This run uses the ASAP7 PDK with modified .lib files. The gates' delay, capacitance and power values were changed, so the results differ from those of the original ASAP7. The other PDK files (.lef, .gds, wire RC) are unchanged.

[config.mk]
export PLATFORM = asap7
export DESIGN_NAME = score_keeper_flat
export DESIGN_NICKNAME = d
export VERILOG_FILES = /design/src/rtl/score_pkg.sv /design/src/rtl/score_if.sv /design/src/rtl/score_keeper.sv /design/src/flat_wrapper.sv
export SDC_FILE = /design/constraint.sdc
export NUM_CORES = 1
export LEC_CHECK = 0
export ABC_AREA = 1
export BC_NLDM_LIB_FILES = /design/modified/asap7sc7p5t_AO_RVT_FF_nldm_211120.lib /design/modified/asap7sc7p5t_INVBUF_RVT_FF_nldm_220122.lib /design/modified/asap7sc7p5t_OA_RVT_FF_nldm_211120.lib /design/modified/asap7sc7p5t_SIMPLE_RVT_FF_nldm_211120.lib /design/modified/asap7sc7p5t_SEQ_RVT_FF_nldm_220123.lib
export BUFFER_PORTS_ARGS = -buffer_cell BUFx2_ASAP7_75t_R
export CAP_MARGIN = 20
export CORE_AREA = 1 1 9.3 9.5
export CORNER = BC
export DETAILED_ROUTE_END_ITERATION = 10
export DIE_AREA = 0 0 10.3 10.5
export PLACE_DENSITY = 0.73
export SLEW_MARGIN = 10
export SYNTH_ARGS = -nofsm -noshare
export SYNTH_HDL_FRONTEND = slang
export SYNTH_SLANG_ARGS = --single-unit
[constraint.sdc]
# times in ps, capacitances in fF
create_clock -name clk_i -period 920 [get_ports clk_i]
set_clock_uncertainty 15 [all_clocks]
set_input_delay 92 -clock clk_i [delete_from_list [all_inputs] [get_ports clk_i]]
set_output_delay 92 -clock clk_i [all_outputs]
set_load 5 [all_outputs]
[src/rtl/score_pkg.sv]
// score_pkg: shared score width and winning score for the score keeper.
package score_pkg;
  localparam int M_SCORE_W = 4;
  localparam logic [M_SCORE_W-1:0] MAX_SCORE = 4'd11;
endpackage

[src/rtl/score_if.sv]
// score_if: game-control inputs and score/ball outputs of the score keeper.
interface score_if;
  import score_pkg::*;
  logic game_en_i;
  logic p_goal_i;
  logic e_goal_i;
  logic [M_SCORE_W-1:0] p_score_o;
  logic [M_SCORE_W-1:0] e_score_o;
  logic ball_rst_o;
  logic ball_en_o;
  logic serve_dir_o;
  modport master(
    output game_en_i, p_goal_i, e_goal_i,
    input  p_score_o, e_score_o, ball_rst_o, ball_en_o, serve_dir_o
  );
  modport slave(
    input  game_en_i, p_goal_i, e_goal_i,
    output p_score_o, e_score_o, ball_rst_o, ball_en_o, serve_dir_o
  );
endinterface

[src/rtl/score_keeper.sv]
// score_keeper: serve/rally/score FSM for a two-sided ball game.
// Define SCORE_KEEPER_SERVE_ALTERNATE_EN to flip the serve side after every accepted goal.
module score_keeper
  import score_pkg::*;
#(
  parameter int SERVE_CYCLES = 50_000_000
) (
  input  logic    clk_i,
  input  logic    rst_i,
  score_if.slave  sif
);
`ifdef SCORE_KEEPER_SERVE_ALTERNATE_EN
  localparam bit ALT = 1'b1;
`else
  localparam bit ALT = 1'b0;
`endif
  localparam int TW = $clog2(SERVE_CYCLES + 1);
  typedef enum logic [1:0] {ST_IDLE, ST_SERVE, ST_RALLY, ST_OVER} state_t;
  state_t state;
  logic [TW-1:0] timer;
  logic [M_SCORE_W-1:0] p_score, e_score, p_next, e_next;
  logic ball_rst, ball_en, serve_dir;
  logic p_only, e_only, both, goal, win;
  always_comb begin
    p_only = sif.p_goal_i & ~sif.e_goal_i;
    e_only = sif.e_goal_i & ~sif.p_goal_i;
    both   = sif.p_goal_i & sif.e_goal_i;
    goal   = sif.p_goal_i | sif.e_goal_i;
    p_next = (p_score == MAX_SCORE) ? p_score : p_score + 1'b1;
    e_next = (e_score == MAX_SCORE) ? e_score : e_score + 1'b1;
    win    = (p_only && p_next == MAX_SCORE) || (e_only && e_next == MAX_SCORE);
  end
  always_ff @(posedge clk_i) begin
    if (rst_i) begin
      state     <= ST_IDLE;
      p_score   <= '0;
      e_score   <= '0;
      ball_rst  <= 1'b0;
      ball_en   <= 1'b0;
      serve_dir <= 1'b1;
      timer     <= '0;
    end else if (!sif.game_en_i) begin
      state    <= ST_IDLE;
      ball_rst <= 1'b0;
      ball_en  <= 1'b0;
    end else begin
      case (state)
        ST_IDLE: begin
          p_score   <= '0;
          e_score   <= '0;
          timer     <= TW'(SERVE_CYCLES);
          ball_rst  <= 1'b1;
          serve_dir <= 1'b1;
          state     <= ST_SERVE;
        end
        ST_SERVE: begin
          ball_rst <= 1'b0;
          timer    <= timer - 1'b1;
          if (timer == TW'(1)) begin
            state   <= ST_RALLY;
            ball_en <= 1'b1;
          end
        end
        ST_RALLY: if (goal) begin
          ball_en  <= 1'b0;
          ball_rst <= ~win;
          state    <= win ? ST_OVER : ST_SERVE;
          timer    <= win ? timer : TW'(SERVE_CYCLES);
          if (p_only) p_score <= p_next;
          if (e_only) e_score <= e_next;
          // a tie (both goals at once) leaves the serve side alone
          if (!both) serve_dir <= ALT ? ~serve_dir : e_only;
        end
        ST_OVER: ball_en <= 1'b0;
        default: state <= ST_IDLE;
      endcase
    end
  end
  assign sif.p_score_o   = p_score;
  assign sif.e_score_o   = e_score;
  assign sif.ball_rst_o  = ball_rst;
  assign sif.ball_en_o   = ball_en;
  assign sif.serve_dir_o = serve_dir;
endmodule

[src/flat_wrapper.sv]
// flat-port wrapper written by rule: the top's interface ports become plain ports
module score_keeper_flat import score_pkg::*;
#(
  parameter int SERVE_CYCLES = 50_000_000
)
  (clk_i, rst_i, sif_game_en_i, sif_p_goal_i, sif_e_goal_i, sif_p_score_o, sif_e_score_o, sif_ball_rst_o, sif_ball_en_o, sif_serve_dir_o);
  score_if sif_i ();
  input  logic clk_i;
  input  logic rst_i;
  input wire logic [$bits(sif_i.game_en_i)-1:0] sif_game_en_i;
  input wire logic [$bits(sif_i.p_goal_i)-1:0] sif_p_goal_i;
  input wire logic [$bits(sif_i.e_goal_i)-1:0] sif_e_goal_i;
  output wire logic [$bits(sif_i.p_score_o)-1:0] sif_p_score_o;
  output wire logic [$bits(sif_i.e_score_o)-1:0] sif_e_score_o;
  output wire logic [$bits(sif_i.ball_rst_o)-1:0] sif_ball_rst_o;
  output wire logic [$bits(sif_i.ball_en_o)-1:0] sif_ball_en_o;
  output wire logic [$bits(sif_i.serve_dir_o)-1:0] sif_serve_dir_o;
  assign sif_i.game_en_i = sif_game_en_i;
  assign sif_i.p_goal_i = sif_p_goal_i;
  assign sif_i.e_goal_i = sif_e_goal_i;
  assign sif_p_score_o = sif_i.p_score_o;
  assign sif_e_score_o = sif_i.e_score_o;
  assign sif_ball_rst_o = sif_i.ball_rst_o;
  assign sif_ball_en_o = sif_i.ball_en_o;
  assign sif_serve_dir_o = sif_i.serve_dir_o;
  score_keeper #(.SERVE_CYCLES(SERVE_CYCLES)) u_core (.clk_i(clk_i), .rst_i(rst_i), .sif(sif_i));
endmodule
[asap7_excerpts/config.mk]
# From asap7/config.mk (excerpt)
# The design's config.mk overrides what is set with ?=.
export DONT_USE_CELLS          = *x1p*_ASAP7* *xp*_ASAP7*
export DONT_USE_CELLS          += SDF* ICG*
export PLACE_DENSITY ?= 0.60
export MIN_ROUTING_LAYER       ?= M2
export MIN_CLK_ROUTING_LAYER   ?= M4
export MAX_ROUTING_LAYER       ?= M7
[asap7_excerpts/tech.lef]
# From asap7/lef/asap7_tech_1x_201209.lef (excerpt)
LAYER M2
  TYPE ROUTING ;
  DIRECTION HORIZONTAL ;
  WIDTH 0.018 ;
  PITCH 0.045 0.036 ;
END M2
LAYER M3
  TYPE ROUTING ;
  DIRECTION VERTICAL ;
  PITCH 0.036 ;
  WIDTH 0.018 ;
END M3
LAYER M4
  TYPE ROUTING ;
  DIRECTION HORIZONTAL ;
  PITCH 0.048 ;
  WIDTH 0.024 ;
END M4
LAYER M5
  TYPE ROUTING ;
  DIRECTION VERTICAL ;
  PITCH 0.048 ;
  WIDTH 0.024 ;
END M5
LAYER M6
  TYPE ROUTING ;
  DIRECTION HORIZONTAL ;
  PITCH 0.064 ;
  WIDTH 0.032 ;
END M6
LAYER M7
  TYPE ROUTING ;
  DIRECTION VERTICAL ;
  PITCH 0.064 ;
  WIDTH 0.032 ;
  TYPE ROUTING ;
  DIRECTION VERTICAL ;
END M7
# From asap7/lef/asap7sc7p5t_28_R_1x_220121a.lef (excerpt)
SITE asap7sc7p5t
  CLASS CORE ;
  SIZE 0.054 BY 0.270 ;
END asap7sc7p5t
[asap7_excerpts/setRC.tcl]
# From asap7/setRC.tcl (excerpt)
# Resistance in kohm and capacitance in fF, per um of wire. Final timing uses extracted values instead.
set_layer_rc -layer M2 -resistance 4.62311E-02 -capacitance 1.84542E-01
set_layer_rc -layer M3 -resistance 3.63251E-02 -capacitance 1.53955E-01
set_layer_rc -layer M4 -resistance 2.03083E-02 -capacitance 1.89434E-01
set_layer_rc -layer M5 -resistance 1.93005E-02 -capacitance 1.71593E-01
set_layer_rc -layer M6 -resistance 1.18619E-02 -capacitance 1.76146E-01
set_layer_rc -layer M7 -resistance 1.25311E-02 -capacitance 1.47030E-01
set_wire_rc -signal -resistance 3.23151E-02 -capacitance 1.73323E-01
set_wire_rc -clock -resistance 5.13971E-02 -capacitance 1.44549E-01
[asap7_excerpts/modified/cells.lib]
/* Modified .lib (not the original ASAP7 values) */
/* An excerpt, not the whole library; the values are the modified ones that the flow read. Cells:
   for some kinds of gate, the type with the most total area after synthesis of the first run. It
   also covers part of the worst setup path after synthesis of the first run. Delay tables are given
   for some arcs of that path, cut to the rows and columns near its slews and loads. Of an arc's
   conditions, only those that set its delay on the path are kept. The other tables are samples, cut
   to their first index points. Units and nominal conditions, the same in each file, are given once.
   Other cells, attributes and tables are omitted. */
/* /design/modified/asap7sc7p5t_AO_RVT_FF_nldm_211120.lib (modified) */
library (asap7sc7p5t_AO_RVT_FF_nldm_211120) {
  delay_model : table_lookup;
  capacitive_load_unit (1,ff);
  leakage_power_unit : "1pW";
  time_unit : "1ps";
  voltage_unit : "1V";
  input_threshold_pct_fall : 50;
  input_threshold_pct_rise : 50;
  nom_voltage : 0.77;
  output_threshold_pct_fall : 50;
  output_threshold_pct_rise : 50;
  slew_lower_threshold_pct_fall : 10;
  slew_lower_threshold_pct_rise : 10;
  slew_upper_threshold_pct_fall : 90;
  slew_upper_threshold_pct_rise : 90;
  lu_table_template (delay_template_7x7_x1) {
    variable_1 : input_net_transition;
    variable_2 : total_output_net_capacitance;
  }
  power_lut_template (power_template_7x7_x1) {
    variable_1 : input_transition_time;
    variable_2 : total_output_net_capacitance;
  }
  cell (AOI21x1_ASAP7_75t_R) {
    area : 0.11664;
    leakage_power () {
      value : 129.268;
    }
    pin (Y) {
      direction : output;
      function : "(!A1 * !B) + (!A2 * !B)";
      max_capacitance : 23.04;
      timing () {
        related_pin : "B";
        timing_sense : negative_unate;
        timing_type : combinational;
        when : "(A1 * !A2)";
        cell_fall (delay_template_7x7_x1) {
          index_1 ("10, 20, 40, 80");
          index_2 ("1.44, 2.88");
          values ( \
            "11.1272, 14.7827", \
            "14.1021, 18.7226", \
            "18.0258, 24.2084", \
            "23.0887, 30.9453" \
          );
        }
      }
      internal_power () {
        related_pin : "B";
        when : "(!A1 * !A2)";
        rise_power (power_template_7x7_x1) {
          index_1 ("5, 10, 20");
          index_2 ("0.36, 0.72");
          values ( \
            "0.396256, 0.40209", \
            "0.389587, 0.392824", \
            "0.394766, 0.395924" \
          );
        }
      }
    }
    pin (A1) {
      direction : input;
      capacitance : 1.10341;
    }
    pin (A2) {
      direction : input;
      capacitance : 0.969895;
    }
    pin (B) {
      direction : input;
      capacitance : 1.10504;
    }
  }
}
/* /design/modified/asap7sc7p5t_INVBUF_RVT_FF_nldm_220122.lib (modified) */
library (asap7sc7p5t_INVBUF_RVT_FF_nldm_211120) {
  lu_table_template (delay_template_7x7_x1) {
    variable_1 : input_net_transition;
    variable_2 : total_output_net_capacitance;
  }
  cell (BUFx2_ASAP7_75t_R) {
    area : 0.0729;
    leakage_power () {
      value : 93.9369;
    }
    pin (Y) {
      direction : output;
      function : "A";
      max_capacitance : 92.16;
      timing () {
        related_pin : "A";
        timing_sense : positive_unate;
        timing_type : combinational;
        cell_rise (delay_template_7x7_x1) {
          index_1 ("10, 20, 40, 80");
          index_2 ("5.76, 11.52");
          values ( \
            "31.3861, 43.1016", \
            "35.475, 47.1889", \
            "41.209, 53.0345", \
            "48.7793, 60.5173" \
          );
        }
      }
    }
    pin (A) {
      direction : input;
      capacitance : 0.54819;
    }
  }
  cell (INVx1_ASAP7_75t_R) {
    area : 0.04374;
    leakage_power () {
      value : 28.3761;
    }
    pin (Y) {
      direction : output;
      function : "!A";
      max_capacitance : 46.08;
      timing () {
        related_pin : "A";
        timing_sense : negative_unate;
        timing_type : combinational;
        cell_fall (delay_template_7x7_x1) {
          index_1 ("5, 10");
          index_2 ("2.88, 5.76, 11.52");
          values ( \
            "14.7886, 24.9268, 45.1518", \
            "17.2819, 27.3214, 47.5087" \
          );
        }
      }
    }
    pin (A) {
      direction : input;
      capacitance : 0.574321;
    }
  }
}
/* /design/modified/asap7sc7p5t_OA_RVT_FF_nldm_211120.lib (modified) */
library (asap7sc7p5t_OA_RVT_FF_nldm_211120) {
  lu_table_template (delay_template_7x7_x1) {
    variable_1 : input_net_transition;
    variable_2 : total_output_net_capacitance;
  }
  cell (OA211x2_ASAP7_75t_R) {
    area : 0.11664;
    pin (Y) {
      direction : output;
      function : "(A1 * B * C) + (A2 * B * C)";
      max_capacitance : 92.16;
      timing () {
        related_pin : "A1";
        timing_sense : positive_unate;
        timing_type : combinational;
        cell_rise (delay_template_7x7_x1) {
          index_1 ("20, 40, 80");
          index_2 ("1.44, 2.88");
          values ( \
            "32.4467, 36.3887", \
            "38.6419, 42.6387", \
            "46.8709, 50.8776" \
          );
        }
      }
    }
    pin (A1) {
      direction : input;
      capacitance : 0.546578;
    }
    pin (A2) {
      direction : input;
      capacitance : 0.576123;
    }
    pin (B) {
      direction : input;
      capacitance : 0.441387;
    }
    pin (C) {
      direction : input;
      capacitance : 0.451734;
    }
  }
  cell (OAI21x1_ASAP7_75t_R) {
    area : 0.11664;
    leakage_power () {
      value : 87.9116;
    }
    pin (Y) {
      direction : output;
      function : "(!A1 * !A2) + (!B)";
      max_capacitance : 46.08;
      timing () {
        related_pin : "A2";
        timing_sense : negative_unate;
        timing_type : combinational;
        cell_rise (delay_template_7x7_x1) {
          index_1 ("20, 40");
          index_2 ("1.44, 2.88, 5.76");
          values ( \
            "17.661, 23.1961, 33.3785", \
            "21.9782, 28.3914, 39.7357" \
          );
        }
      }
    }
    pin (A1) {
      direction : input;
      capacitance : 1.2516;
    }
    pin (A2) {
      direction : input;
      capacitance : 1.08971;
    }
    pin (B) {
      direction : input;
      capacitance : 1.39268;
    }
  }
}
/* /design/modified/asap7sc7p5t_SIMPLE_RVT_FF_nldm_211120.lib (modified) */
library (asap7sc7p5t_SIMPLE_RVT_FF_nldm_250407) {
  lu_table_template (delay_template_7x7) {
    variable_1 : input_net_transition;
    variable_2 : total_output_net_capacitance;
  }
  power_lut_template (power_template_7x7) {
    variable_1 : input_transition_time;
    variable_2 : total_output_net_capacitance;
  }
  cell (AND2x2_ASAP7_75t_R) {
    area : 0.08748;
    cell_leakage_power : 150.793;
    leakage_power () {
      value : 150.793;
    }
    pin (Y) {
      direction : output;
      function : "(A * B)";
      max_capacitance : 92.16;
    }
    pin (A) {
      direction : input;
      capacitance : 0.627735;
    }
    pin (B) {
      direction : input;
      capacitance : 0.640482;
    }
  }
  cell (AND3x1_ASAP7_75t_R) {
    area : 0.08748;
    pin (Y) {
      direction : output;
      function : "(A * B * C)";
      max_capacitance : 46.08;
      timing () {
        related_pin : "A";
        timing_sense : positive_unate;
        timing_type : combinational;
        cell_rise (delay_template_7x7) {
          index_1 ("20, 40, 80");
          index_2 ("0.72, 1.44");
          values ( \
            "33.5408, 37.9434", \
            "39.3091, 43.7558", \
            "47.4794, 51.9719" \
          );
        }
      }
    }
    pin (A) {
      direction : input;
      capacitance : 0.725187;
    }
    pin (B) {
      direction : input;
      capacitance : 0.679816;
    }
    pin (C) {
      direction : input;
      capacitance : 0.716413;
    }
  }
  cell (NAND2x1_ASAP7_75t_R) {
    area : 0.08748;
    cell_leakage_power : 71.5623;
    leakage_power () {
      value : 71.5623;
    }
    pin (Y) {
      direction : output;
      function : "(!A) + (!B)";
      max_capacitance : 46.08;
      timing () {
        related_pin : "A";
        timing_sense : negative_unate;
        timing_type : combinational;
        cell_rise (delay_template_7x7) {
          index_1 ("5, 10, 20");
          index_2 ("0.72, 1.44, 2.88");
          values ( \
            "12.4855, 15.7091, 21.9754", \
            "15.1243, 18.3672, 24.6761", \
            "19.7938, 23.6523, 30.21" \
          );
        }
      }
      internal_power () {
        related_pin : "B";
        rise_power (power_template_7x7) {
          index_1 ("5, 10, 20");
          index_2 ("0.72, 1.44");
          values ( \
            "0.287481, 0.31431", \
            "0.2622, 0.285476", \
            "0.253262, 0.267187" \
          );
        }
      }
    }
    pin (A) {
      direction : input;
      capacitance : 1.00345;
    }
    pin (B) {
      direction : input;
      capacitance : 1.00491;
    }
  }
  cell (NOR2x1_ASAP7_75t_R) {
    area : 0.08748;
    cell_leakage_power : 65.1395;
    leakage_power () {
      value : 65.1395;
    }
    pin (Y) {
      direction : output;
      function : "(!A * !B)";
      max_capacitance : 46.08;
      timing () {
        related_pin : "B";
        timing_sense : negative_unate;
        timing_type : combinational;
        cell_rise (delay_template_7x7) {
          index_1 ("10, 20, 40");
          index_2 ("1.44, 2.88, 5.76");
          values ( \
            "17.8229, 25.0344, 39.127", \
            "22.4957, 30.9363, 45.0988", \
            "28.55, 39.5711, 56.8703" \
          );
        }
      }
    }
    pin (A) {
      direction : input;
      capacitance : 1.12212;
    }
    pin (B) {
      direction : input;
      capacitance : 1.13732;
    }
  }
  cell (OR2x4_ASAP7_75t_R) {
    area : 0.11664;
    cell_leakage_power : 150.969;
    leakage_power () {
      value : 150.969;
    }
    pin (Y) {
      direction : output;
      function : "(A) + (B)";
      max_capacitance : 184.32;
      timing () {
        related_pin : "A";
        timing_sense : positive_unate;
        timing_type : combinational;
        cell_rise (delay_template_7x7) {
          index_1 ("5, 10, 20");
          index_2 ("2.88, 5.76, 11.52");
          values ( \
            "36.3919, 41.4736, 50.0549", \
            "39.384, 44.4706, 53.04", \
            "45.3906, 50.4721, 59.0406" \
          );
        }
      }
    }
    pin (A) {
      direction : input;
      capacitance : 0.69908;
    }
    pin (B) {
      direction : input;
      capacitance : 0.697746;
    }
  }
  cell (XOR2x2_ASAP7_75t_R) {
    area : 0.16038;
    cell_leakage_power : 140.371;
    leakage_power () {
      value : 140.371;
    }
    pin (Y) {
      direction : output;
      function : "(A * !B) + (!A * B)";
      max_capacitance : 92.16;
      timing () {
        related_pin : "A";
        timing_sense : non_unate;
        timing_type : combinational;
        cell_rise (delay_template_7x7) {
          index_1 ("5, 10, 20");
          index_2 ("1.44, 2.88");
          values ( \
            "29.1039, 32.3611", \
            "30.9526, 34.2151", \
            "34.1678, 37.433" \
          );
        }
      }
    }
    pin (A) {
      direction : input;
      capacitance : 1.10537;
    }
    pin (B) {
      direction : input;
      capacitance : 1.20073;
    }
  }
}
/* /design/modified/asap7sc7p5t_SEQ_RVT_FF_nldm_220123.lib (modified) */
library (asap7sc7p5t_SEQ_RVT_FF_nldm_220123) {
  lu_table_template (delay_template_7x7) {
    variable_1 : input_net_transition;
    variable_2 : total_output_net_capacitance;
  }
  power_lut_template (passive_power_template_7x1) {
    variable_1 : input_transition_time;
  }
  cell (DFFHQNx1_ASAP7_75t_R) {
    area : 0.2916;
    leakage_power () {
      value : 158.233;
    }
    pin (QN) {
      direction : output;
      function : "IQN";
      max_capacitance : 46.08;
      timing () {
        related_pin : "CLK";
        timing_sense : non_unate;
        timing_type : rising_edge;
        cell_rise (delay_template_7x7) {
          index_1 ("5, 10, 20");
          index_2 ("0.72, 1.44, 2.88");
          values ( \
            "42.1936, 46.3577, 53.1661", \
            "44.1598, 48.2741, 55.0903", \
            "47.3646, 51.5312, 58.3384" \
          );
        }
      }
    }
    pin (CLK) {
      direction : input;
      capacitance : 0.52201;
      internal_power () {
        when : "(!D * !QN)";
        fall_power (passive_power_template_7x1) {
          index_1 ("5, 10, 20");
          values ( \
            "0.861327, 0.854374, 0.848186" \
          );
        }
      }
    }
    pin (D) {
      direction : input;
      capacitance : 0.62135;
    }
    ff (IQN,IQNN) {
      clocked_on : "CLK";
      next_state : "!D";
    }
  }
}
The following results are with the modified .lib, not the original.
# --- The excerpt's cells in the synthesized netlist of the first run ---
synth_cells_by_type:
  columns: ["cell_type", "n", "total_area_um2"]
  rows:
  - ["DFFHQNx1", 39, 11.372]
  - ["AOI21x1", 38, 4.432]
  - ["NAND2x1", 35, 3.062]
  - ["NOR2x1", 32, 2.799]
  - ["INVx1", 47, 2.056]
  - ["OAI21x1", 14, 1.633]
  - ["XOR2x2", 5, 0.802]
  - ["AND2x2", 7, 0.612]
  - ["OA211x2", 4, 0.467]
  - ["AND3x1", 5, 0.437]
  - ["BUFx2", 4, 0.292]
  - ["OR2x4", 1, 0.117]
  - ["other types (18)", 82, 9.594]
  - ["all cells", 313, 37.675]

# --- Slew, load and delay along the worst setup path after synthesis of the first run ---
# OpenSTA, ideal clock, no wires.
synth_launch:
  path_kind: "input to register"
  input_arrival_ps: 92.0
synth_arcs:
  columns: ["cell_type", "pins", "edges", "input_transition_ps", "output_load_fF", "cell_delay_ps"]
  rows:
  - ["INVx1", "A to Y", "rise to fall", 0.0, 3.15, 13.2]
  - ["NOR2x1", "B to Y", "fall to rise", 24.5, 2.06, 27.8]
  - ["AND3x1", "A to Y", "rise to rise", 36.6, 1.11, 40.7]
  - ["AOI21x1", "B to Y", "rise to fall", 20.8, 2.18, 16.7]
  - ["OAI21x1", "A2 to Y", "fall to rise", 22.6, 1.89, 20.0]
  - ["BUFx3", "A to Y", "rise to rise", 34.5, 6.91, 36.4]
  - ["BUFx2", "A to Y", "rise to rise", 26.4, 7.97, 41.8]
  - ["OA211x2", "A1 to Y", "rise to rise", 40.4, 0.62, 36.5]
synth_path_end:
  arrival_ps: 325.1
  t_required_ps: 886.6
  path_slack_ps: 561.5

The following results are with the modified .lib, not the original.
==> reports/summary.log, run 1 <==
qor: sta.worstMarginPinSlew 191 ps
qor: floorplanning.top_level_ports 16
qor: synthesis.yosysSeqAreaShare 0.302
qor: cts.cts_tree built
qor: routing.first_pass_iters 2
qor: min_path.worst_hold_path.num_cells 1
qor: floorplanning.die_x 10.3 um
qor: power_and_ir_drop.power_frac_comb 0.267
qor: worst_setup_path.r2r_cells 9
qor: final_layout.antennaDiodeCount 0
qor: cts.ctsHoldBuffers 0
qor: worst_setup_path.wp_data_arrival 483 ps
qor: sta.hold_violations 0
qor: floorplanning.placementRows 31
qor: synthesis.synth_cell_types 30
qor: worst_setup_path.timing.critical_path.slowest_stage_cell INVx1
qor: final_layout.multi_input_gate_area_in_the_final_layout 23.1 um2
qor: grt.grt_pass1_vias 2291
qor: grt.grt_overflow 0
qor: routing.m4_wire_length 30 um
qor: placement.place.detailed.hpwl 438 um
qor: worst_setup_path.startpoint_type register
qor: routing.drt_via_density 6.33
qor: grt.grt.total_usage 0.0688
qor: cts.clk_latency 60 ps
qor: cts.clock_sinks 39
qor: sta.final.min_clock_period 453 ps
qor: sta.maxSlewViolCount 0
qor: cts.postCtsSetupRepairBufs 0
qor: worst_setup_path.worst-setup-path-type register to register
qor: routing.wl_m2 259 um
qor: worst_setup_path.crit_path_cell_trace NOR2x1, NAND2x1, AOI21x1, AOI21x1, OAI21x1, BUFx3, INVx1, AOI21x1, NOR2x1
qor: status.run_status finished clean
qor: min_path.timing.hold.worst.class register to register
qor: sta.finalSetupViolations 0
qor: routing.routedWlPerCell 1.49 um
qor: power_and_ir_drop.power.switching_fraction 0.306
qor: worst_setup_path.worst_path_most_repeated_cell AOI21x1
qor: placement.port_buffers 15
qor: routing.route.antenna.remaining_nets 0
qor: grt.grt_first_pass_wirelength 999 um
qor: synthesis.ys_seq_elements 39
qor: power_and_ir_drop.clock_power_share 0.193
qor: sta.final_min_period_over_clock_period 0.492
qor: routing.drt_iter0_drc 77
qor: synthesis.syn-cell-area 37.7 um2
qor: worst_setup_path.critical_path.n_buffers_inverters 2
qor: placement.globalplace.congestion 0.543
qor: sta.max_slew_margin 0.404
qor: worst_setup_path.crit_family buffers and inverters
qor: cts.htreeDepth 2
qor: power_and_ir_drop.switchingPower 0.0475 mW
qor: grt.grt_start_max_net_pins 31
qor: sta.tns 0 ps
qor: floorplanning.die_h 10.5 um
qor: final_layout.utilization 0.581
qor: cts.numCtsBuffers 5
qor: synthesis.syn_inst 313
qor: power_and_ir_drop.leakagePower 26.2 nW
qor: cts.clk_pin_slew 37 ps
qor: worst_setup_path.cp_peak_stage_delay 117 ps
qor: final_layout.post_route_cells_drive_above_1_share 0.191
qor: power_and_ir_drop.p_per_area 3860 nW/um2
qor: job.cap_violations 0
qor: cts.post_cts_resize_count 0
qor: routing.route.m3.wl 277 um
qor: floorplanning.start_util 0.545
qor: routing.remaining_drc_errors 0
qor: floorplanning.core-area 69.2 um2
qor: final_layout.ff_latch_area 11.4 um2
qor: synthesis.yosys_warnings 1
qor: power_and_ir_drop.worst_ir_drop_on_vdd 0.000853 V
qor: power_and_ir_drop.pwr-share-seq 0.540
qor: routing.postRouteWirelength 577 um
qor: routing.num_vias 2448
qor: cts.cts.root.buffer_cell BUFx2
qor: worst_setup_path.timing.critical_path.required 951 ps
qor: cts.clockBufferDepth 2
qor: sta.fmax 2.21 GHz
qor: floorplanning.design.die.area 108 um2
qor: worst_setup_path.endpoint_kind register
qor: worst_setup_path.cp_max_fo 30
qor: synthesis.synth.avg_cell_area 0.120 um2
qor: routing.routed.top_layer M5
qor: final_layout.area_delta_synth_final 6.62%
qor: worst_setup_path.worstSetupPathDepth 9
qor: final_layout.number_of_nets_in_the_layout 331
qor: final_layout.filler_cell_count 383
qor: sta.grt_setup_unrepaired false
qor: synthesis.synth_fp_nets 318
qor: power_and_ir_drop.internal_power_component 0.107 mW
[Yosys cell counts (all sizes together)]
library cell	instances	area [um2]
DFFHQN	39	11.4
AOI221	2	0.408
OA21	6	0.612
AO21	34	2.97
BUF	10	0.933
OA211	4	0.467
AO32	5	0.583
AOI211	3	0.525
NOR3	2	0.321
OAI22	1	0.146
OR2	1	0.117
AND3	5	0.437
INV	50	2.23
XNOR2	4	0.642
AND2	8	0.758
OAI21	14	1.63
NAND2	40	3.79
AOI21	38	4.43
NAND3	7	1.25
XOR2	5	0.802
NOR2	35	3.24
[cell type report]
class | instances | share of cell area
timing repair buffer | 16 | 0.0294
multi-input combinational | 214 | 0.576
clock buffer | 6 | 0.0109
tap | 62 | 0.0450
inverter | 50 | 0.0555
sequential | 39 | 0.283
[state kept, by name (all words and copies together), names as in the netlist]
name                    cells
u_core.timer               26
u_core.sif.e_score_o        4
u_core.sif.p_score_o        4
u_core.state                2
u_core.sif.ball_en_o        1
u_core.sif.ball_rst_o       1
u_core.sif.serve_dir_o      1
[power groups by stage]
stage / Combinational [mW] / Sequential [mW] / Clock [mW]
4_1_cts: 0.0414 / 0.0837 / 0.0303
6_report: 0.0414 / 0.0837 / 0.0299
2_1_floorplan: 0.0389 / 0.0857 / 0
3_5_place_dp: 0.0413 / 0.0864 / 0
3_3_place_gp: 0.0411 / 0.0864 / 0
5_1_grt: 0.0433 / 0.0841 / 0.0317
[layer usage]
| metal | up-vias | track usage |
|---|---|---|
| M7 | - | 0 |
| M6 | 0 | 0 |
| M5 | 0 | 0.0137 |
| M4 | 14 | 0.0165 |
| M3 | 69 | 0.134 |
| M2 | 1321 | 0.169 |
| M1 | 1044 | - |
[path summary, 6_finish.rpt]
path	startpoint	endpoint	slack, ps
max reg2reg	u_core.sif.p_score_o[0]	u_core.timer[10]	467
min reg2reg	u_core.sif.serve_dir_o	u_core.sif.serve_dir_o	34
max	u_core.sif.p_score_o[0]	u_core.timer[10]	467
min	u_core.sif.serve_dir_o	u_core.sif.serve_dir_o	34
[logic make-up (layout without fill, tap and decap cells)]
| group | count (synthesis) | in the layout | share of synthesized area |
|---|---|---|---|
| buf+inv | 60 | 72 | 0.0840 |
| simple gates | 98 | 98 | 0.263 |
| xor+xnor | 9 | 9 | 0.0383 |
| flops | 39 | 39 | 0.302 |
| compound gates | 107 | 107 | 0.313 |
[cells in the final DEF, fill, tap and decap left out, types with 3 or more instances in the layout]
cell type  synthesis  final
XOR2x2             5      5
AND2x2             7      7
NOR2x1            32     32
NAND2x2            5      5
AOI211x1           3      3
OAI21x1           14     14
AO32x1             5      5
NAND3x1            6      6
INVx2              3      3
NOR2x2             3      3
OA21x2             6      6
AO21x1            34     34
NAND2x1           35     35
DFFHQNx1          39     39
XNOR2x2            4      4
AND3x1             5      5
OA211x2            4      4
BUFx2              4     21
AOI21x1           38     38
INVx1             47     47
[per-stage QoR]
| stage | hold WS (ps) | cells | power, mW | worst slack, ps | cell area (um2) |
|---|---|---|---|---|---|
| after floorplan | 29.2 | 313 | 0.125 | 562 | 37.7 |
| after global placement | 30.2 | 381 | 0.127 | 427 | 39.7 |
| after detailed placement | 31.0 | 381 | 0.128 | 420 | 39.7 |
| after CTS | 34.2 | 387 | 0.155 | 470 | 40.2 |
| after global routing | 35.7 | 387 | 0.159 | 443 | 40.2 |
| final | 34.0 | 387 | 0.155 | 467 | 40.2 |
(Power assumes the default switching activity.)
==> inputs of run 2 (changes only) <==
CORE_AREA = 1 1 9.4 9.6   (was 1 1 9.3 9.5)
DIE_AREA = 0 0 10.4 10.6   (was 0 0 10.3 10.5)
PLACE_DENSITY = 0.75   (was 0.73)
clock period = 385 ps   (was 920 ps; I/O delays follow)
The following results are with the modified .lib, not the original.
==> reports/summary.log, run 2 (synthesis results as in run 1) <==
qor: final_layout.largest_register u_core.timer
qor: routing.drt_iter0_drc 28 [-64%]
qor: routing.num_vias 2537 [+3.6%]
qor: worst_setup_path.r2r_cells 8 [-1]
qor: worst_setup_path.critical_path.n_buffers_inverters 0 [-2]
qor: placement.post-place-cells 391 [+2.6%]
qor: sta.final.min_clock_period 365 ps [-87.8 ps]
qor: grt.grt_start_max_net_pins 28 [-9.7%]
qor: worst_setup_path.cp_peak_stage_delay 68 ps [-49 ps]
qor: floorplanning.placementRows 31 [unchanged]
qor: cts.clockBufferDepth 2 [unchanged]
qor: worst_setup_path.startpoint_type register
qor: worst_setup_path.rr_endpoint u_core.timer[23]
qor: floorplanning.die_h 10.6 um [+0.95%]
qor: sta.holdWs 14.5 ps [-19.5 ps]
qor: routing.first_pass_iters 2 [unchanged]
qor: routing.routedWlPerCell 1.46 um [-2.0%]
qor: cts.clock_sinks 39 [unchanged]
qor: routing.postRouteWirelength 583 um [+1.0%]
qor: min_path.hp-start sif_game_en_i
qor: grt.grt_first_pass_wirelength 1.01 mm [+0.80%]
qor: floorplanning.top_level_ports 16 [unchanged]
qor: job.cap_violations 0 [unchanged]
qor: final_layout.post_layout_nonfiller_instances 399 [+3.1%]
qor: cts.post_cts_resize_count 0 [unchanged]
qor: worst_setup_path.crit_path_cell_trace NAND2x2, NOR2x2, NAND2x2, NOR2x2, NAND2x1, NOR2x1, AO21x1, AOI21x1
qor: final_layout.number_of_nets_in_the_layout 341 [+3.0%]
qor: routing.route.antenna.remaining_nets 0 [unchanged]
qor: final_layout.largest_register_ff_count 26 [unchanged]
qor: cts.ctsHoldBuffers 0 [unchanged]
qor: min_path.worst_hold_path.num_cells 4 [+3]
qor: min_path.timing.hold.worst.class primary input to register
qor: status.run_status finished clean
qor: placement.port_buffers 15 [unchanged]
qor: placement.post-place-ws 25.5 ps [-394 ps]
qor: floorplanning.start_util 0.538 [-0.00703]
qor: sta.finalSetupViolations 0 [unchanged]
qor: routing.drt_via_density 6.36 [+0.52%]
qor: worst_setup_path.cp_max_fo 9 [-70%]
qor: grt.grt_overflow 0 [unchanged]
qor: grt.grt.total_usage 0.0685 [-0.000291]
qor: cts.cts_tree built
qor: worst_setup_path.worstReg2RegStart u_core.timer[2]
qor: floorplanning.die_x 10.4 um [+0.97%]
qor: sta.hold_violations 0 [unchanged]
qor: sta.tns 0 ps [unchanged]
qor: sta.final_min_period_over_clock_period 0.948 [+0.456]
qor: power_and_ir_drop.leakagePower 27.4 nW [+4.4%]
qor: sta.max_slew_margin 0.616 [+0.212]
qor: routing.remaining_drc_errors 0 [unchanged]
qor: final_layout.post_route_cells_drive_above_1_share 0.220 [+0.0288]
qor: floorplanning.design.die.area 110 um2 [+1.9%]
qor: worst_setup_path.timing.critical_path.required 417 ps [-533 ps]
qor: worst_setup_path.timing.critical_path.slowest_stage_cell DFFHQNx1
qor: final_layout.mostFrequentLayoutCells 47 x INVx1, 39 x DFFHQNx1, 38 x AOI21x1
qor: worst_setup_path.wp_data_arrival 398 ps [-86 ps]
qor: final_layout.antennaDiodeCount 0 [unchanged]
qor: cts.cts.root.buffer_cell BUFx2
qor: final_layout.area_delta_synth_final 9.56%
qor: worst_setup_path.r2r_slack 20 ps [-447 ps]
qor: cts.numCtsBuffers 5 [unchanged]
qor: min_path.holdPathEnd u_core.sif.e_score_o[3]
qor: final_layout.layout.cells.most_common INVx1
qor: sta.setup_ws 19.9 ps [-447 ps]
qor: cts.htreeDepth 2 [unchanged]
qor: sta.grt_setup_unrepaired false
qor: cts.postCtsSetupRepairBufs 0 [unchanged]
qor: sta.fmax 2.74 GHz [+24%]
qor: worst_setup_path.endpoint_kind register
qor: worst_setup_path.crit_family simple AND/OR/NAND/NOR gates
qor: final_layout.filler_cell_count 392 [+2.3%]
qor: power_and_ir_drop.p_per_area 9450 nW/um2 [+140%]
qor: cts.clk_pin_slew 42 ps [+5 ps]
qor: cts.clk_latency 62 ps [+2 ps]
qor: placement.place.detailed.hpwl 447 um [+2.1%]
qor: grt.grt_pass1_vias 2394 [+4.5%]
qor: placement.globalplace.congestion 0.538 [-1.0%]
qor: power_and_ir_drop.worst_ir_drop_on_vdd 0.00229 V [+170%]
qor: sta.worstMarginPinSlew 123 ps [-67.9 ps]
qor: final_layout.utilization 0.589 [+0.00832]
qor: sta.maxSlewViolCount 0 [unchanged]
qor: worst_setup_path.worst-setup-path-type register to register
qor: floorplanning.core-area 70.1 um2 [+1.3%]
==> run 2: per-stage QoR <==
stage | instance area, um2 | power, mW
6_report | 41.3 | 0.390
3_3_place_gp | 40.6 | 0.307
4_1_cts | 41.3 | 0.392
3_5_place_dp | 40.6 | 0.308
2_1_floorplan | 37.7 | 0.298
5_1_grt | 41.3 | 0.401
==> run 2: layer usage <==
layer / global-route usage / routed length (um) / up-vias
M6: 0 / 0 / 0
M3: 0.138 / 282 / 74
M5: 0.0158 / 13 / 0
M1: - / - / 1066
M7: 0 / 0 / -
M2: 0.160 / 251 / 1381
M4: 0.0174 / 36 / 16
==> run 2: final cells by class <==
| type | count | area (um2) | area share |
|---|---|---|---|
| clock buffers | 8 | 0.671 | 0.0162 |
| inverters | 50 | 2.23 | 0.0540 |
| multi-input cells | 214 | 23.1 | 0.561 |
| flip-flops and latches | 39 | 11.4 | 0.276 |
| well taps | 62 | 1.81 | 0.0438 |
| repair buffers | 26 | 2.06 | 0.0498 |
==> run 2: how the worst max path moves through the flow <==
stage	cells after the start	slack, ps	end	startpoint
final	8	20	u_core.timer[23]	u_core.timer[2]
after global routing	8	4	u_core.timer[22]	u_core.timer[2]
after CTS	8	17	u_core.timer[23]	u_core.timer[2]
after detailed placement	8	26	u_core.timer[23]	u_core.timer[2]
after global placement	8	30	u_core.timer[23]	u_core.timer[2]
after floorplan	8	34	u_core.timer[23]	u_core.timer[8]
==> run 2: power breakdown <==
part / total, mW / internal [mW] / switching, mW / leakage (nW)
registers: 0.199 / 0.190 / 0.00932 / 6.58
clock network: 0.0885 / 0.0376 / 0.0509 / 0.470
logic: 0.103 / 0.0459 / 0.0566 / 20.3
==> run 2: tightest hold or removal path, delay by kind of cell <==
family	cells	cell delay, ps
compound gates	2	29
buf+inv	1	19
simple gates	1	21
==> inputs of run 3 (changes only) <==
CELL_PAD_IN_SITES_DETAIL_PLACEMENT = 1   (was not set)
CELL_PAD_IN_SITES_GLOBAL_PLACEMENT = 1   (was not set)
CORE_AREA = 1 1 10.4 10.6   (was 1 1 9.4 9.6)
DIE_AREA = 0 0 11.4 11.6   (was 0 0 10.4 10.6)
The following results are with the modified .lib, not the original.
==> reports/summary.log, run 3 (synthesis results as in run 1) <==
qor: floorplanning.start_util 0.427 [-0.111]
qor: final_layout.utilization 0.473 [-0.117]
qor: placement.port_buffers 15 [unchanged]
qor: floorplanning.die_h 11.6 um [+9.4%]
qor: placement.post-place-ws 31.3 ps [+5.76 ps]
qor: sta.worstMarginPinSlew 101 ps [-21.3 ps]
qor: floorplanning.core-area 88.3 um2 [+26%]
qor: final_layout.largest_register_ff_count 26 [unchanged]
qor: power_and_ir_drop.post-layout-total-power 0.387 mW [-0.80%]
qor: final_layout.layout.cells.most_common INVx1
qor: cts.clock_sinks 39 [unchanged]
qor: grt.grt_overflow 0 [unchanged]
qor: routing.drt_via_density 6.23 [-2.0%]
qor: worst_setup_path.wp_data_arrival 394 ps [-3 ps]
qor: routing.remaining_drc_errors 0 [unchanged]
qor: grt.grt_pass1_vias 2548 [+6.4%]
qor: routing.route.m3.wl 333 um [+18%]
qor: power_and_ir_drop.leakagePower 27.6 nW [+0.86%]
qor: cts.htreeDepth 2 [unchanged]
qor: sta.setup_ws 24.0 ps [+4.16 ps]
qor: placement.place.detailed.hpwl 516 um [+15%]
qor: cts.clockBufferDepth 2 [unchanged]
qor: cts.cts_tree built
qor: cts.post_cts_resize_count 0 [unchanged]
qor: power_and_ir_drop.p_per_area 9280 nW/um2 [-1.9%]
qor: routing.wl_m2 291 um [+16%]
qor: cts.numCtsBuffers 5 [unchanged]
qor: worst_setup_path.cp_max_fo 6 [-3]
qor: final_layout.post_route_cells_drive_above_1_share 0.224 [+0.00460]
qor: sta.finalSetupViolations 0 [unchanged]
qor: sta.hold_violations 0 [unchanged]
qor: sta.final.min_clock_period 361 ps [-4.16 ps]
qor: sta.fmax 2.77 GHz [+1.2%]
qor: routing.m4_wire_length 22 um [-39%]
qor: cts.ctsHoldBuffers 1 [+1]
qor: floorplanning.die_x 11.4 um [+9.6%]
qor: sta.final_min_period_over_clock_period 0.938 [-0.0108]
qor: routing.routedWlPerCell 1.62 um [+11%]
qor: worst_setup_path.timing.critical_path.required 418 ps [about the same]
qor: min_path.timing.hold.worst.class primary input to register
qor: sta.maxSlewViolCount 0 [unchanged]
qor: floorplanning.design.die.area 132 um2 [+20%]
qor: routing.drt_iter0_drc 7 [-75%]
qor: power_and_ir_drop.worst_ir_drop_on_vdd 0.00184 V [-20%]
qor: worst_setup_path.worst-setup-path-type register to register
qor: worst_setup_path.endpoint_kind register
qor: cts.postCtsSetupRepairBufs 0 [unchanged]
qor: worst_setup_path.startpoint_type register
qor: final_layout.area_delta_synth_final 10.8%
qor: sta.grt_setup_unrepaired false
qor: sta.tns 0 ps [unchanged]
qor: grt.grt.total_usage 0.0644 [-0.00414]
qor: cts.clk_pin_slew 41 ps [about the same]
qor: cts.clk_latency 63 ps [about the same]
qor: routing.postRouteWirelength 661 um [+13%]
qor: grt.grt_start_max_net_pins 17 [-39%]
qor: final_layout.largest_register u_core.timer
qor: job.cap_violations 0 [unchanged]
qor: grt.grt_first_pass_wirelength 1.13 mm [+12%]
qor: floorplanning.placementRows 35 [+13%]
qor: final_layout.antennaDiodeCount 0 [unchanged]
qor: final_layout.mostFrequentLayoutCells 47 x INVx1, 39 x DFFHQNx1, 38 x AOI21x1
qor: cts.cts.root.buffer_cell BUFx2
qor: final_layout.number_of_nets_in_the_layout 343 [+0.59%]
qor: routing.first_pass_iters 2 [unchanged]
qor: status.run_status finished clean
qor: placement.globalplace.congestion 0.518 [-3.6%]
qor: final_layout.filler_cell_count 641 [+64%]
qor: routing.route.antenna.remaining_nets 0 [unchanged]
qor: sta.max_slew_margin 0.683 [+0.0666]
qor: floorplanning.top_level_ports 16 [unchanged]
qor: routing.num_vias 2548 [+0.43%]
## run 3: cell count changes in the layout (fill, tap and decap cells not counted), sizes merged
cell,delta
INV,+2
## run 3: worst paths after layout
path	cells after the start	startpoint	slack (ps)	endpoint
hold reg to reg	1	u_core.sif.serve_dir_o	34	u_core.sif.serve_dir_o
hold / removal	3	rst_i	10	u_core.timer[1]
setup reg to reg	8	u_core.timer[9]	24	u_core.timer[23]
setup / recovery	8	u_core.timer[9]	24	u_core.timer[23]
## run 3: layer usage
| metal | vias to the layer above | share of wire | global-route usage |
|---|---|---|---|
| M1 | 1070 | - | - |
| M2 | 1418 | 0.44 | 0.145 |
| M3 | 44 | 0.50 | 0.136 |
| M4 | 16 | 0.033 | 0.0154 |
| M5 | 0 | 0.021 | 0.0143 |
| M6 | 0 | 0 | 0 |
| M7 | - | 0 | 0 |
## run 3: report_power, final
part | internal, mW | switching [mW]
clock | 0.0285 | 0.0551
combinational | 0.0465 | 0.0576
sequential | 0.190 | 0.00937
total | 0.265 | 0.122
## run 3: per-stage QoR
| stage | instance area (um2) | hold slack, ps | instances |
|---|---|---|---|
| 6_report | 41.7 | 10.4 | 409 |
| 5_1_grt | 41.7 | 7.04 | 409 |
| 4_1_cts | 41.7 | 8.35 | 409 |
| 3_5_place_dp | 41.0 | 30.9 | 400 |
| 3_3_place_gp | 41.0 | 30.2 | 400 |
| 2_1_floorplan | 37.7 | 29.2 | 313 |
## run 3: layout make-up
cell class              count  area (um2)  share of cell area
multi-input cells         214        23.1               0.555
flip-flops and latches     39        11.4               0.273
repair buffers             28        2.33              0.0559
inverters                  50        2.23              0.0535
well taps                  70        2.04              0.0489
clock buffers               6       0.437              0.0105
clock inverters             2       0.175             0.00419
## run 3: worst max-delay path, stage by stage (launching register included)
cell and delay, ps:
DFFHQNx1 64, NAND2x1 27, NOR2x1 41, NAND2x1 49, NOR2x2 45, NAND2x1 31, NOR2x1 28, AO21x1 31
AOI21x1 13
